[config.mk]
export PLATFORM = ihp-sg13g2
export DESIGN_NAME = multicycle_subtractor
export DESIGN_NICKNAME = d
export VERILOG_FILES = /design/src/rtl/multicycle_subtractor.sv
export SDC_FILE = /design/constraint.sdc
export NUM_CORES = 1
export LEC_CHECK = 0
export ABC_AREA = 1
export BUFFER_PORTS_ARGS = -buffer_cell sg13g2_buf_2
export CORE_UTILIZATION = 32
export DETAILED_ROUTE_END_ITERATION = 10
export PLACE_DENSITY_LB_ADDON = 0.25
export SLEW_MARGIN = 20
export SYNTH_ARGS = -nofsm -noshare
export SYNTH_HDL_FRONTEND = slang
export SYNTH_SLANG_ARGS = --single-unit
export TNS_END_PERCENT = 30
[constraint.sdc]
create_clock -name clk -period 1 [get_ports clk]
set_clock_uncertainty 0.2 [all_clocks]
set_input_delay 0.05 -clock clk [delete_from_list [all_inputs] [get_ports clk]]
set_output_delay 0.05 -clock clk [all_outputs]
set_load 0.02 [all_outputs]
[src/rtl/multicycle_subtractor.sv]
// Sequential WIDTH-bit subtractor, CHUNK bits per cycle with a carried borrow.
// Define SUB_ABS_EN to add a FIX cycle that turns the result into |a-b| with a sign bit.
module multicycle_subtractor #(
  parameter int WIDTH = 8,
  parameter int CHUNK = 4
) (
  input  logic             clk,
  input  logic             rst_n,
  input  logic             start,
  input  logic [WIDTH-1:0] a,
  input  logic [WIDTH-1:0] b,
  output logic             busy,
  output logic             done,
  output logic [WIDTH:0]   d
);

  localparam int N  = (CHUNK > 0) ? WIDTH / CHUNK : 1;
  localparam int IW = (N > 1) ? $clog2(N) : 1;

  generate
    if (WIDTH < 1 || CHUNK < 1 || (WIDTH % CHUNK) != 0) begin : g_bad_params
      $error("multicycle_subtractor: WIDTH must be >=1 and a multiple of CHUNK");
    end
  endgenerate

`ifdef SUB_ABS_EN
  typedef enum logic [1:0] {IDLE, RUN, FIX} state_t;
`else
  typedef enum logic [1:0] {IDLE, RUN} state_t;
`endif

  state_t state_reg, state_next;

  logic [WIDTH-1:0] a_reg, b_reg, res_reg;
  logic             borrow_reg;
  logic [IW-1:0]    idx_reg;
  logic [WIDTH:0]   d_reg;
  logic             done_reg;

  logic load, step, last, fix;

  // Operands are shifted right each cycle so the active chunk is always at bit 0.
  logic [CHUNK-1:0] diff_chunk;
  logic [CHUNK:0]   bw;

  assign bw[0] = borrow_reg;

  generate
    for (genvar gi = 0; gi < CHUNK; gi++) begin : g_fs
      assign diff_chunk[gi] = a_reg[gi] ^ b_reg[gi] ^ bw[gi];
      assign bw[gi+1]       = (~a_reg[gi] & b_reg[gi]) | (bw[gi] & ~(a_reg[gi] ^ b_reg[gi]));
    end
  endgenerate

  // New chunk enters at the top; after N steps chunk 0 has reached bit 0.
  logic [WIDTH+CHUNK-1:0] res_cat;
  logic [WIDTH-1:0]       res_next;

  assign res_cat  = {diff_chunk, res_reg} >> CHUNK;
  assign res_next = res_cat[WIDTH-1:0];

  always_ff @(posedge clk or negedge rst_n) begin
    if (!rst_n) state_reg <= IDLE;
    else        state_reg <= state_next;
  end

  always_comb begin
    state_next = state_reg;
    load       = 1'b0;
    step       = 1'b0;
    last       = 1'b0;
    fix        = 1'b0;
    case (state_reg)
      IDLE: begin
        if (start) begin
          load       = 1'b1;
          state_next = RUN;
        end
      end
      RUN: begin
        step = 1'b1;
        if (idx_reg == IW'(N - 1)) begin
          last = 1'b1;
`ifdef SUB_ABS_EN
          state_next = FIX;
`else
          state_next = IDLE;
`endif
        end
      end
`ifdef SUB_ABS_EN
      FIX: begin
        fix        = 1'b1;
        state_next = IDLE;
      end
`endif
      default: state_next = IDLE;
    endcase
  end

  always_ff @(posedge clk or negedge rst_n) begin
    if (!rst_n) begin
      a_reg      <= '0;
      b_reg      <= '0;
      res_reg    <= '0;
      borrow_reg <= 1'b0;
      idx_reg    <= '0;
      d_reg      <= '0;
      done_reg   <= 1'b0;
    end else begin
      if (load) begin
        a_reg      <= a;
        b_reg      <= b;
        borrow_reg <= 1'b0;
        idx_reg    <= '0;
      end
      if (step) begin
        a_reg      <= a_reg >> CHUNK;
        b_reg      <= b_reg >> CHUNK;
        res_reg    <= res_next;
        borrow_reg <= bw[CHUNK];
        idx_reg    <= last ? '0 : idx_reg + IW'(1);
      end
      if (last) d_reg <= {bw[CHUNK], res_next};
      if (fix && d_reg[WIDTH]) d_reg[WIDTH-1:0] <= ~d_reg[WIDTH-1:0] + WIDTH'(1);
`ifdef SUB_ABS_EN
      done_reg <= fix;
`else
      done_reg <= last;
`endif
    end
  end

  assign busy = (state_reg != IDLE);
  assign done = done_reg;
  assign d    = d_reg;

endmodule

# After elaboration in Yosys (flattened, before gate mapping)

Index checks and enable logic that the tools add are counted.

$add $sub $neg: 1
Eq/ne operators: 3
Multiplexer cells: 16
Bitwise operators: 28
Reduce and logical (&&, ||, !) cells: 4

Operators with widths:

| operator              | count |
|---|---|
| $mux W8               | 4 |
| $mux W1               | 9 |
| $and A1 B1 Y1         | 8 |
| $not A1 Y1            | 8 |
| $xor A1 B1 Y1         | 8 |
| $mux W2               | 2 |
| $ne A2 B2 Y1 const B  | 2 |
| $or A1 B1 Y1          | 4 |
| $pmux W2 S2           | 1 |
| $reduce_bool A2 Y1    | 2 |
| $eq A2 B1 Y1 const B  | 1 |
| $logic_not A2 Y1      | 1 |
| $reduce_and A2 Y1     | 1 |
| $add A1 B1 Y1 const B | 1 |

Flip-flop bits (word level): 38
Input bits: 19
Output and inout port bits: 11
Logic and storage cells: 61

# Longest topological paths before layout

Gate-level depths: netlist of run 1.

Word-level depth: 11
Depth in mapped cells: 11
Gate-level depth less buffers: 11

# Least setup slack after synthesis of run 1

No wires, ideal clock.

Kind: register -> register
Start point: reg a_reg[0]
End point: reg d_reg[7] (netlist: d[7])
Setup time: 0.117 ns
Arrival: 0.720 ns
Required time: 0.683 ns
Slack: -0.037 ns
Stages on the path, launching flop included: 12
Path buffers: 0
Clock period less this slack: 1.037 ns
Path through: dfrbpq_1 > inv_4 > nor2_2 > o21ai_1 > nand2_1 > nand2_2 > nand2_2 > nand2_2 > nand2_2 > nand2_2 > nand2_1 > nand2_1

Cells in the longest elaborated chain, start to end: 9
Elaborated cells on any way between the ends: 11
Classes of those cells: 11 x bitwise

RTL lines:

| what                   | line | source |
|---|---|---|
| start, declared        | 34   | `logic [WIDTH-1:0] a_reg, b_reg, res_reg;` |
| start signal, assigned | 118  | `a_reg <= a_reg >> CHUNK;` |
| $xor A1 B1 Y1          | 51   | `assign bw[gi+1] = (~a_reg[gi] & b_reg[gi]) \| (bw[gi] & ~(a_reg[gi] ^ b_reg[gi]));` |
| $not A1 Y1             | 51   |  |
| $and A1 B1 Y1          | 51   |  |
| $or A1 B1 Y1 (*)       | 51   |  |
| $and A1 B1 Y1 (*)      | 51   |  |
| $or A1 B1 Y1 (*)       | 51   |  |
| $and A1 B1 Y1 (*)      | 51   |  |
| $or A1 B1 Y1 (*)       | 51   |  |
| $xor A1 B1 Y1 (*)      | 50   | `assign diff_chunk[gi] = a_reg[gi] ^ b_reg[gi] ^ bw[gi];` |
| end signal, assigned   | 124  | `if (last) d_reg <= {bw[CHUNK], res_next};` |
| end, declared          | 37   | `logic [WIDTH:0] d_reg;` |

Mark *: on every way between the ends. The rest lies on a longest branch, timed or not.
A chain may end at the register's enable or synchronous reset.

# Final worst setup path of run 1

Start point: reg a_reg[0]
End point: reg res_reg[7]

Cells in the longest elaborated chain, start to end: 9
Elaborated cells on any way between the ends: 11
Classes of those cells: 11 x bitwise

RTL lines:

| what                 | line | source |
|---|---|---|
| $xor A1 B1 Y1        | 51   |  |
| $not A1 Y1           | 51   |  |
| $and A1 B1 Y1        | 51   |  |
| $or A1 B1 Y1 (*)     | 51   |  |
| $and A1 B1 Y1 (*)    | 51   |  |
| $or A1 B1 Y1 (*)     | 51   |  |
| $and A1 B1 Y1 (*)    | 51   |  |
| $or A1 B1 Y1 (*)     | 51   |  |
| $xor A1 B1 Y1 (*)    | 50   |  |
| end signal, assigned | 120  | `res_reg <= res_next;` |
| end, declared        | 34   |  |

Marks and branches as above.

==> flow_summary.yaml, run 1 <==
outcome:
  status: "finished, violations left"
  violations: "setup timing"
grt:
  grtUsageTotal: 0.04180
  grt_max_degree: 9
  grt_pass1_wl_um: 7113
  grt_antenna_before_repair: 0
  grt_pass1_vias: 1217
  grt.overflow.total: 0
routing:
  ant_nets: 0
  via_per_inst: 4.642
  wl_metal3_um: 1843
  firstDrtPassIters: 4
  wl_metal4_um: 44
  avgRoutedWirePerCell_um: 18.03
  top_layer: "Metal4"
  drc_errors: 0
  wl_um: 4327
  metal2_length_um: 2438
  dr.first_iter.drc_count: 33
  num_vias: 1114
placed_design:
  dp_cells: 206
  dpl_cell_area_mm2: 0.003126
  place.gp.congestion: 0.5087
  place_hpwl_um: 3279
  port_buffers: 29
sta:
  fin_crit_sh: 1.075
  rsz0062_at_grt: "true"
  final.setup.worst_slack_ns: -0.07499
  setup_viol: 7
  fin_setup_tns_ns: -0.3149
  max_freq_ghz: 0.9302
  timing_hold_violations_final: 0
  max_slew_margin: 0.9163
  tightestPinTransition_ns: 0.2099
  slew_viol_final: 0
  drv_fanout: 0
  layout_min_cycle_time_ns: 1.075
pwr:
  p_int_uw: 3686
  pwr-share-comb: 0.328
  power.switching_uw: 1358
  vdd_drop_max_v: 0.01359
  clkPwrFrac: 0.131
  powerDensity_mw_per_mm2: 1396
  power_uw: 5044
  p_leak_uw: 0.2929
  pwr-share-seq: 0.541
  p_sw_frac: 0.2692
clock_network:
  cts_tree: "built"
  clockBufferDepth: 2
  cts_made_buffers: 9
  h-tree-depth: 3
  cts.sinks: 33
  clk_pin_slew_ns: 0.04
  root_buffer: "buf_4"
  insertion_delay_ns: 0.22
floorplan:
  core_region_area_mm2: 0.007929
  num_rows: 23
  io-pin-count: 30
  die_area_mm2: 0.01601
  taps: 0
  die_x_um: 126.5
  start_util: 0.3382
  die_h_um: 126.5
finish:
  diodes: 0
  nets: 254
  largest_reg_flops: 9
  fin_cells: 240
  fin_area_mm2: 0.003614
  drive_gt1_frac: 0.2708
  fillCellCount: 483
  syn2layout_area_growth_pct: 34.78
  layout_commonest_cell: "nand2_1"
  final_cell_mix: "nand2_1 (45), buf_2 (32), dfrbpq_1 (30)"
worst_setup_path:
  crit_required_ns: 0.91
  r2r_start: "a_reg[0]"
  r2r_end: "res_reg[7]"
  arrival_ns: 0.98
  crit_type: "reg2reg"
  crit_path_end_kind: "flip-flop"
  r2r_setup_slack_ns: -0.07
  crit_fanout: 2
  ff2ff_path_depth: 11
  startpoint_type: "flip-flop"
logic_synthesis:
  synth.avg_cell_area_um2: 17.30
  syn-cell-area_mm2: 0.002682
  yosysUniqueCellTypes: 20
  synth_area_leader_cell: "dfrbpq_1"
  synthCells: 155
  yosysWarnings: 1
  synth.ff_latch_count: 33
  synth.area.top_cells: "dfrbpq_1 (60%), nand2_1 (13%), o21ai_1 (4.4%)"
  synthesis.nets: 174
  yosysSeqAreaShare: 0.6028
  synth_top_area_frac: 0.6028
hold_path:
  min_from: "b_reg[5]"
  min_path_type: "reg2reg"
  hold_depth: 2
  holdPathEnd: "b_reg[5]"
run:
  cap_violations: 0
==> stage by stage <==
stage | setup slack [ns] | hold slack [ns] | util
3_3_place_gp | -0.04538 | 0.02361 | 0.3943
6_report | -0.07499 | 0.08915 | 0.4558
3_5_place_dp | -0.06620 | 0.02523 | 0.3943
2_1_floorplan | -0.03180 | -0.05299 | -
4_1_cts | -0.06944 | 0.09390 | 0.4542
5_1_grt | -0.1652 | 0.1036 | 0.4558
==> critical path, stage by stage, from the launching register on <==
cell and delay, ns:
dfrbpq_2 0.20, inv_4 0.03, nor2_2 0.03, o21ai_1 0.10
nand2_1 0.08, nand2_2 0.05, nand2_2 0.06, nand2_2 0.04
nand2_2 0.06, nand2_2 0.05, nand2_2 0.05, nand2_2 0.03
==> final cells by class <==
type / count / area (um2) / share of cell area
clock inverter: 7 / 38.10 / 0.01054
sequential: 33 / 1622 / 0.4488
inverter: 16 / 108.9 / 0.03012
clock buffer: 9 / 130.6 / 0.03614
multi-input combinational: 103 / 939.9 / 0.2600
timing repair buffer: 72 / 774.7 / 0.2144
==> cells by family (layout without fill, tap and decap cells) <==
kind of cell              after synthesis  in the layout  share of synthesized area
AOI/OAI and AO/OA                      15             15                    0.05074
xor gates and xnor gates                6              6                    0.03248
buffers and inverters                  19            104                    0.05210
DFF                                    33             33                     0.6028
and+or+nand+nor                        78             78                     0.2348
muxes                                   4              4                    0.02706
==> power by group through the flow <==
stage                     Clock, uW  Combinational, uW  Sequential, uW
after detailed placement          0               1570            2750
after CTS                       695               1640            2730
after global placement            0               1580            2740
after floorplan                   0                945            2820
final                           662               1660            2730
after global routing            754               1850            2770
==> Yosys cell counts <==
| master | n |
|---|---|
| nand2_1 | 49 |
| nand3_1 | 9 |
| buf_4 | 1 |
| o21ai_1 | 13 |
| inv_4 | 1 |
| a21oi_1 | 2 |
| nand2b_1 | 5 |
| mux2_1 | 4 |
| inv_2 | 2 |
| inv_8 | 1 |
| xnor2_1 | 5 |
| nor2_2 | 3 |
| inv_1 | 12 |
| buf_1 | 1 |
| xor2_1 | 1 |
| buf_2 | 1 |
| nand2_2 | 7 |
| dfrbpq_1 | 33 |
| nor2_1 | 4 |
| nor3_1 | 1 |
==> repair_timing <==
| item | in CTS | in global routing |
|---|---|---|
| cloned | 0 | 0 |
| endpoints found under the hold margin | 24 | 0 |
| setup buffers | 1 | 0 |
| pin swaps | 0 | 2 |
| resized for setup | 3 | 5 |
| endpoints found under the setup margin | 10 | 11 |
| hold buffers | 18 | 0 |
==> routing by layer <==
| layer | global-route usage | vias to the layer above |
|---|---|---|
| Metal3 | 0.06957 | 6 |
| Metal5 | 0 | - |
| Metal4 | 0 | 0 |
| Metal1 | - | 680 |
| Metal2 | 0.1012 | 428 |
==> how the worst max path moves through the flow <==
stage	slack (ns)	to	from
after floorplan	-0.03	d[7]	a_reg[0]
after global placement	-0.05	borrow_reg	a_reg[0]
after detailed placement	-0.07	res_reg[7]	b_reg[0]
after CTS	-0.07	d[7]	a_reg[0]
after global routing	-0.17	res_reg[7]	a_reg[0]
final	-0.07	res_reg[7]	a_reg[0]
No activity file was read; power rests on OpenSTA's default activity.
==> run 2, diff against run 1 <==
RECOVER_POWER = 100   (was default)
==> flow_summary.yaml, run 2 (same netlist as run 1, synthesis figures left out) <==
outcome:
  status: "finished, violations left"
  violations: "setup timing"
clock_network:
  clockBufferDepth: 2
  cts.sinks: 33
  cts_tree: "built"
  root_buffer: "buf_4"
  cts_made_buffers: 9
  clk_pin_slew_ns: 0.04
  h-tree-depth: 3
  insertion_delay_ns: 0.22
sta:
  rsz0062_at_grt: "true"
  max_freq_ghz: 0.9307
  slew_viol_final: 0
  final.setup.worst_slack_ns: -0.07447
  tightestPinTransition_ns: 0.2520
  hold_slack_ns: 0.08895
  setup_viol: 12
  fin_crit_sh: 1.074
  max_slew_margin: 0.8995
  drv_fanout: 0
  layout_min_cycle_time_ns: 1.074
  timing_hold_violations_final: 0
worst_setup_path:
  arrival_ns: 0.98
  crit_path_start: "a_reg[0]"
  crit_fanout: 2
  crit_required_ns: 0.91
  crit_type: "reg2reg"
  crit_path_end_kind: "flip-flop"
  startpoint_type: "flip-flop"
  r2r_start: "a_reg[0]"
routing:
  wl_um: 4319
  metal2_length_um: 2442
  dr.first_iter.drc_count: 34
  wl_metal3_um: 1829
  wl_metal4_um: 47
  avgRoutedWirePerCell_um: 18.00
  ant_nets: 0
  drc_errors: 0
  firstDrtPassIters: 4
  num_vias: 1119
  via_per_inst: 4.663
pwr:
  p_sw_frac: 0.2701
  power.switching_uw: 1351
  powerDensity_mw_per_mm2: 1393
  pwr-share-comb: 0.323
  vdd_drop_max_v: 0.01423
  pwr-share-seq: 0.544
  p_int_uw: 3649
  clkPwrFrac: 0.133
  p_leak_uw: 0.2923
run:
  cap_violations: 0
finish:
  largest_reg_flops: 9
  nets: 254
  fillCellCount: 489
  syn2layout_area_growth_pct: 33.83
  final_cell_mix: "nand2_1 (46), buf_1 (31), dfrbpq_1 (30)"
  diodes: 0
  multi_input_area_um2: 936.2
  layout_commonest_cell: "nand2_1"
  register_area_mm2: 0.001622
  fin_area_mm2: 0.003589
  drive_gt1_frac: 0.2167
floorplan:
  start_util: 0.3382
  taps: 0
  io-pin-count: 30
  core_region_area_mm2: 0.007929
  die_h_um: 126.5
  num_rows: 23
  die_area_mm2: 0.01601
  die_x_um: 126.5
grt:
  grtUsageTotal: 0.04180
  grt.overflow.total: 0
  grt_antenna_before_repair: 0
  grt_pass1_vias: 1217
  grt_pass1_wl_um: 7113
  grt_max_degree: 9
placed_design:
  dpl_cell_area_mm2: 0.003126
  place.gp.congestion: 0.5087
  place_hpwl_um: 3279
  port_buffers: 29
hold_path:
  min_path_type: "reg2reg"
  min_from: "a_reg[4]"
run 2: timing repair:
item | CTS | global route
setup buffers | 1 | 0
hold buffers | 18 | 0
endpoints found under the setup margin | 10 | 11
pin swaps | 0 | 2
gates cloned | 0 | 0
gates resized for setup | 3 | 5
endpoints found under the hold margin | 24 | 0
run 2: worst paths after layout:
path                                    to  slack, ns  cells after the start
worst max register to register  res_reg[7]      -0.07                     11
worst max-delay path            res_reg[7]      -0.07                     11
worst min register to register    a_reg[4]       0.09                      2
min in group asynchronous         b_reg[7]       0.23                      2
worst min-delay path              a_reg[4]       0.09                      2
max in group asynchronous         a_reg[0]       0.09                      3
run 2: routing by layer:
metal | vias up | share of wire | track usage
Metal5 | - | 0 | 0
Metal4 | 0 | 0.011 | 0
Metal3 | 6 | 0.42 | 0.06957
Metal2 | 434 | 0.57 | 0.1012
Metal1 | 679 | - | -
run 2: area by class of cell:
type | instances | area share
clock inverter | 7 | 0.01062
multi-input combinational | 103 | 0.2609
sequential | 33 | 0.4520
clock buffer | 9 | 0.03640
timing repair buffer | 72 | 0.2098
inverter | 16 | 0.03033
run 2: through the flow:
stage	power [uW]	utilization	cells	setup TNS [ns]	setup WS [ns]
after floorplan	3766	-	155	-0.2650	-0.03180
after global placement	4310	0.3943	206	-0.2358	-0.04538
after detailed placement	4320	0.3943	206	-0.3440	-0.06620
after CTS	5072	0.4542	241	-0.4279	-0.06944
after global routing	5335	0.4526	240	-1.565	-0.1652
final	5000	0.4526	240	-0.4666	-0.07447
run 2: power by group through the flow:
stage                     clock [uW]  sequential, uW  combinational, uW
after global routing             754            2760               1820
after CTS                        695            2730               1640
final                            663            2720               1620
after global placement             0            2740               1580
after floorplan                    0            2820                945
after detailed placement           0            2750               1570
run 2: worst max-delay path, stage by stage (launching register included):
cell	delay (ns)
dfrbpq_2	0.20
inv_4	0.03
nor2_2	0.03
o21ai_1	0.10
nand2_1	0.08
nand2_2	0.05
nand2_2	0.06
nand2_2	0.04
nand2_2	0.06
nand2_2	0.05
nand2_2	0.05
nand2_2	0.03
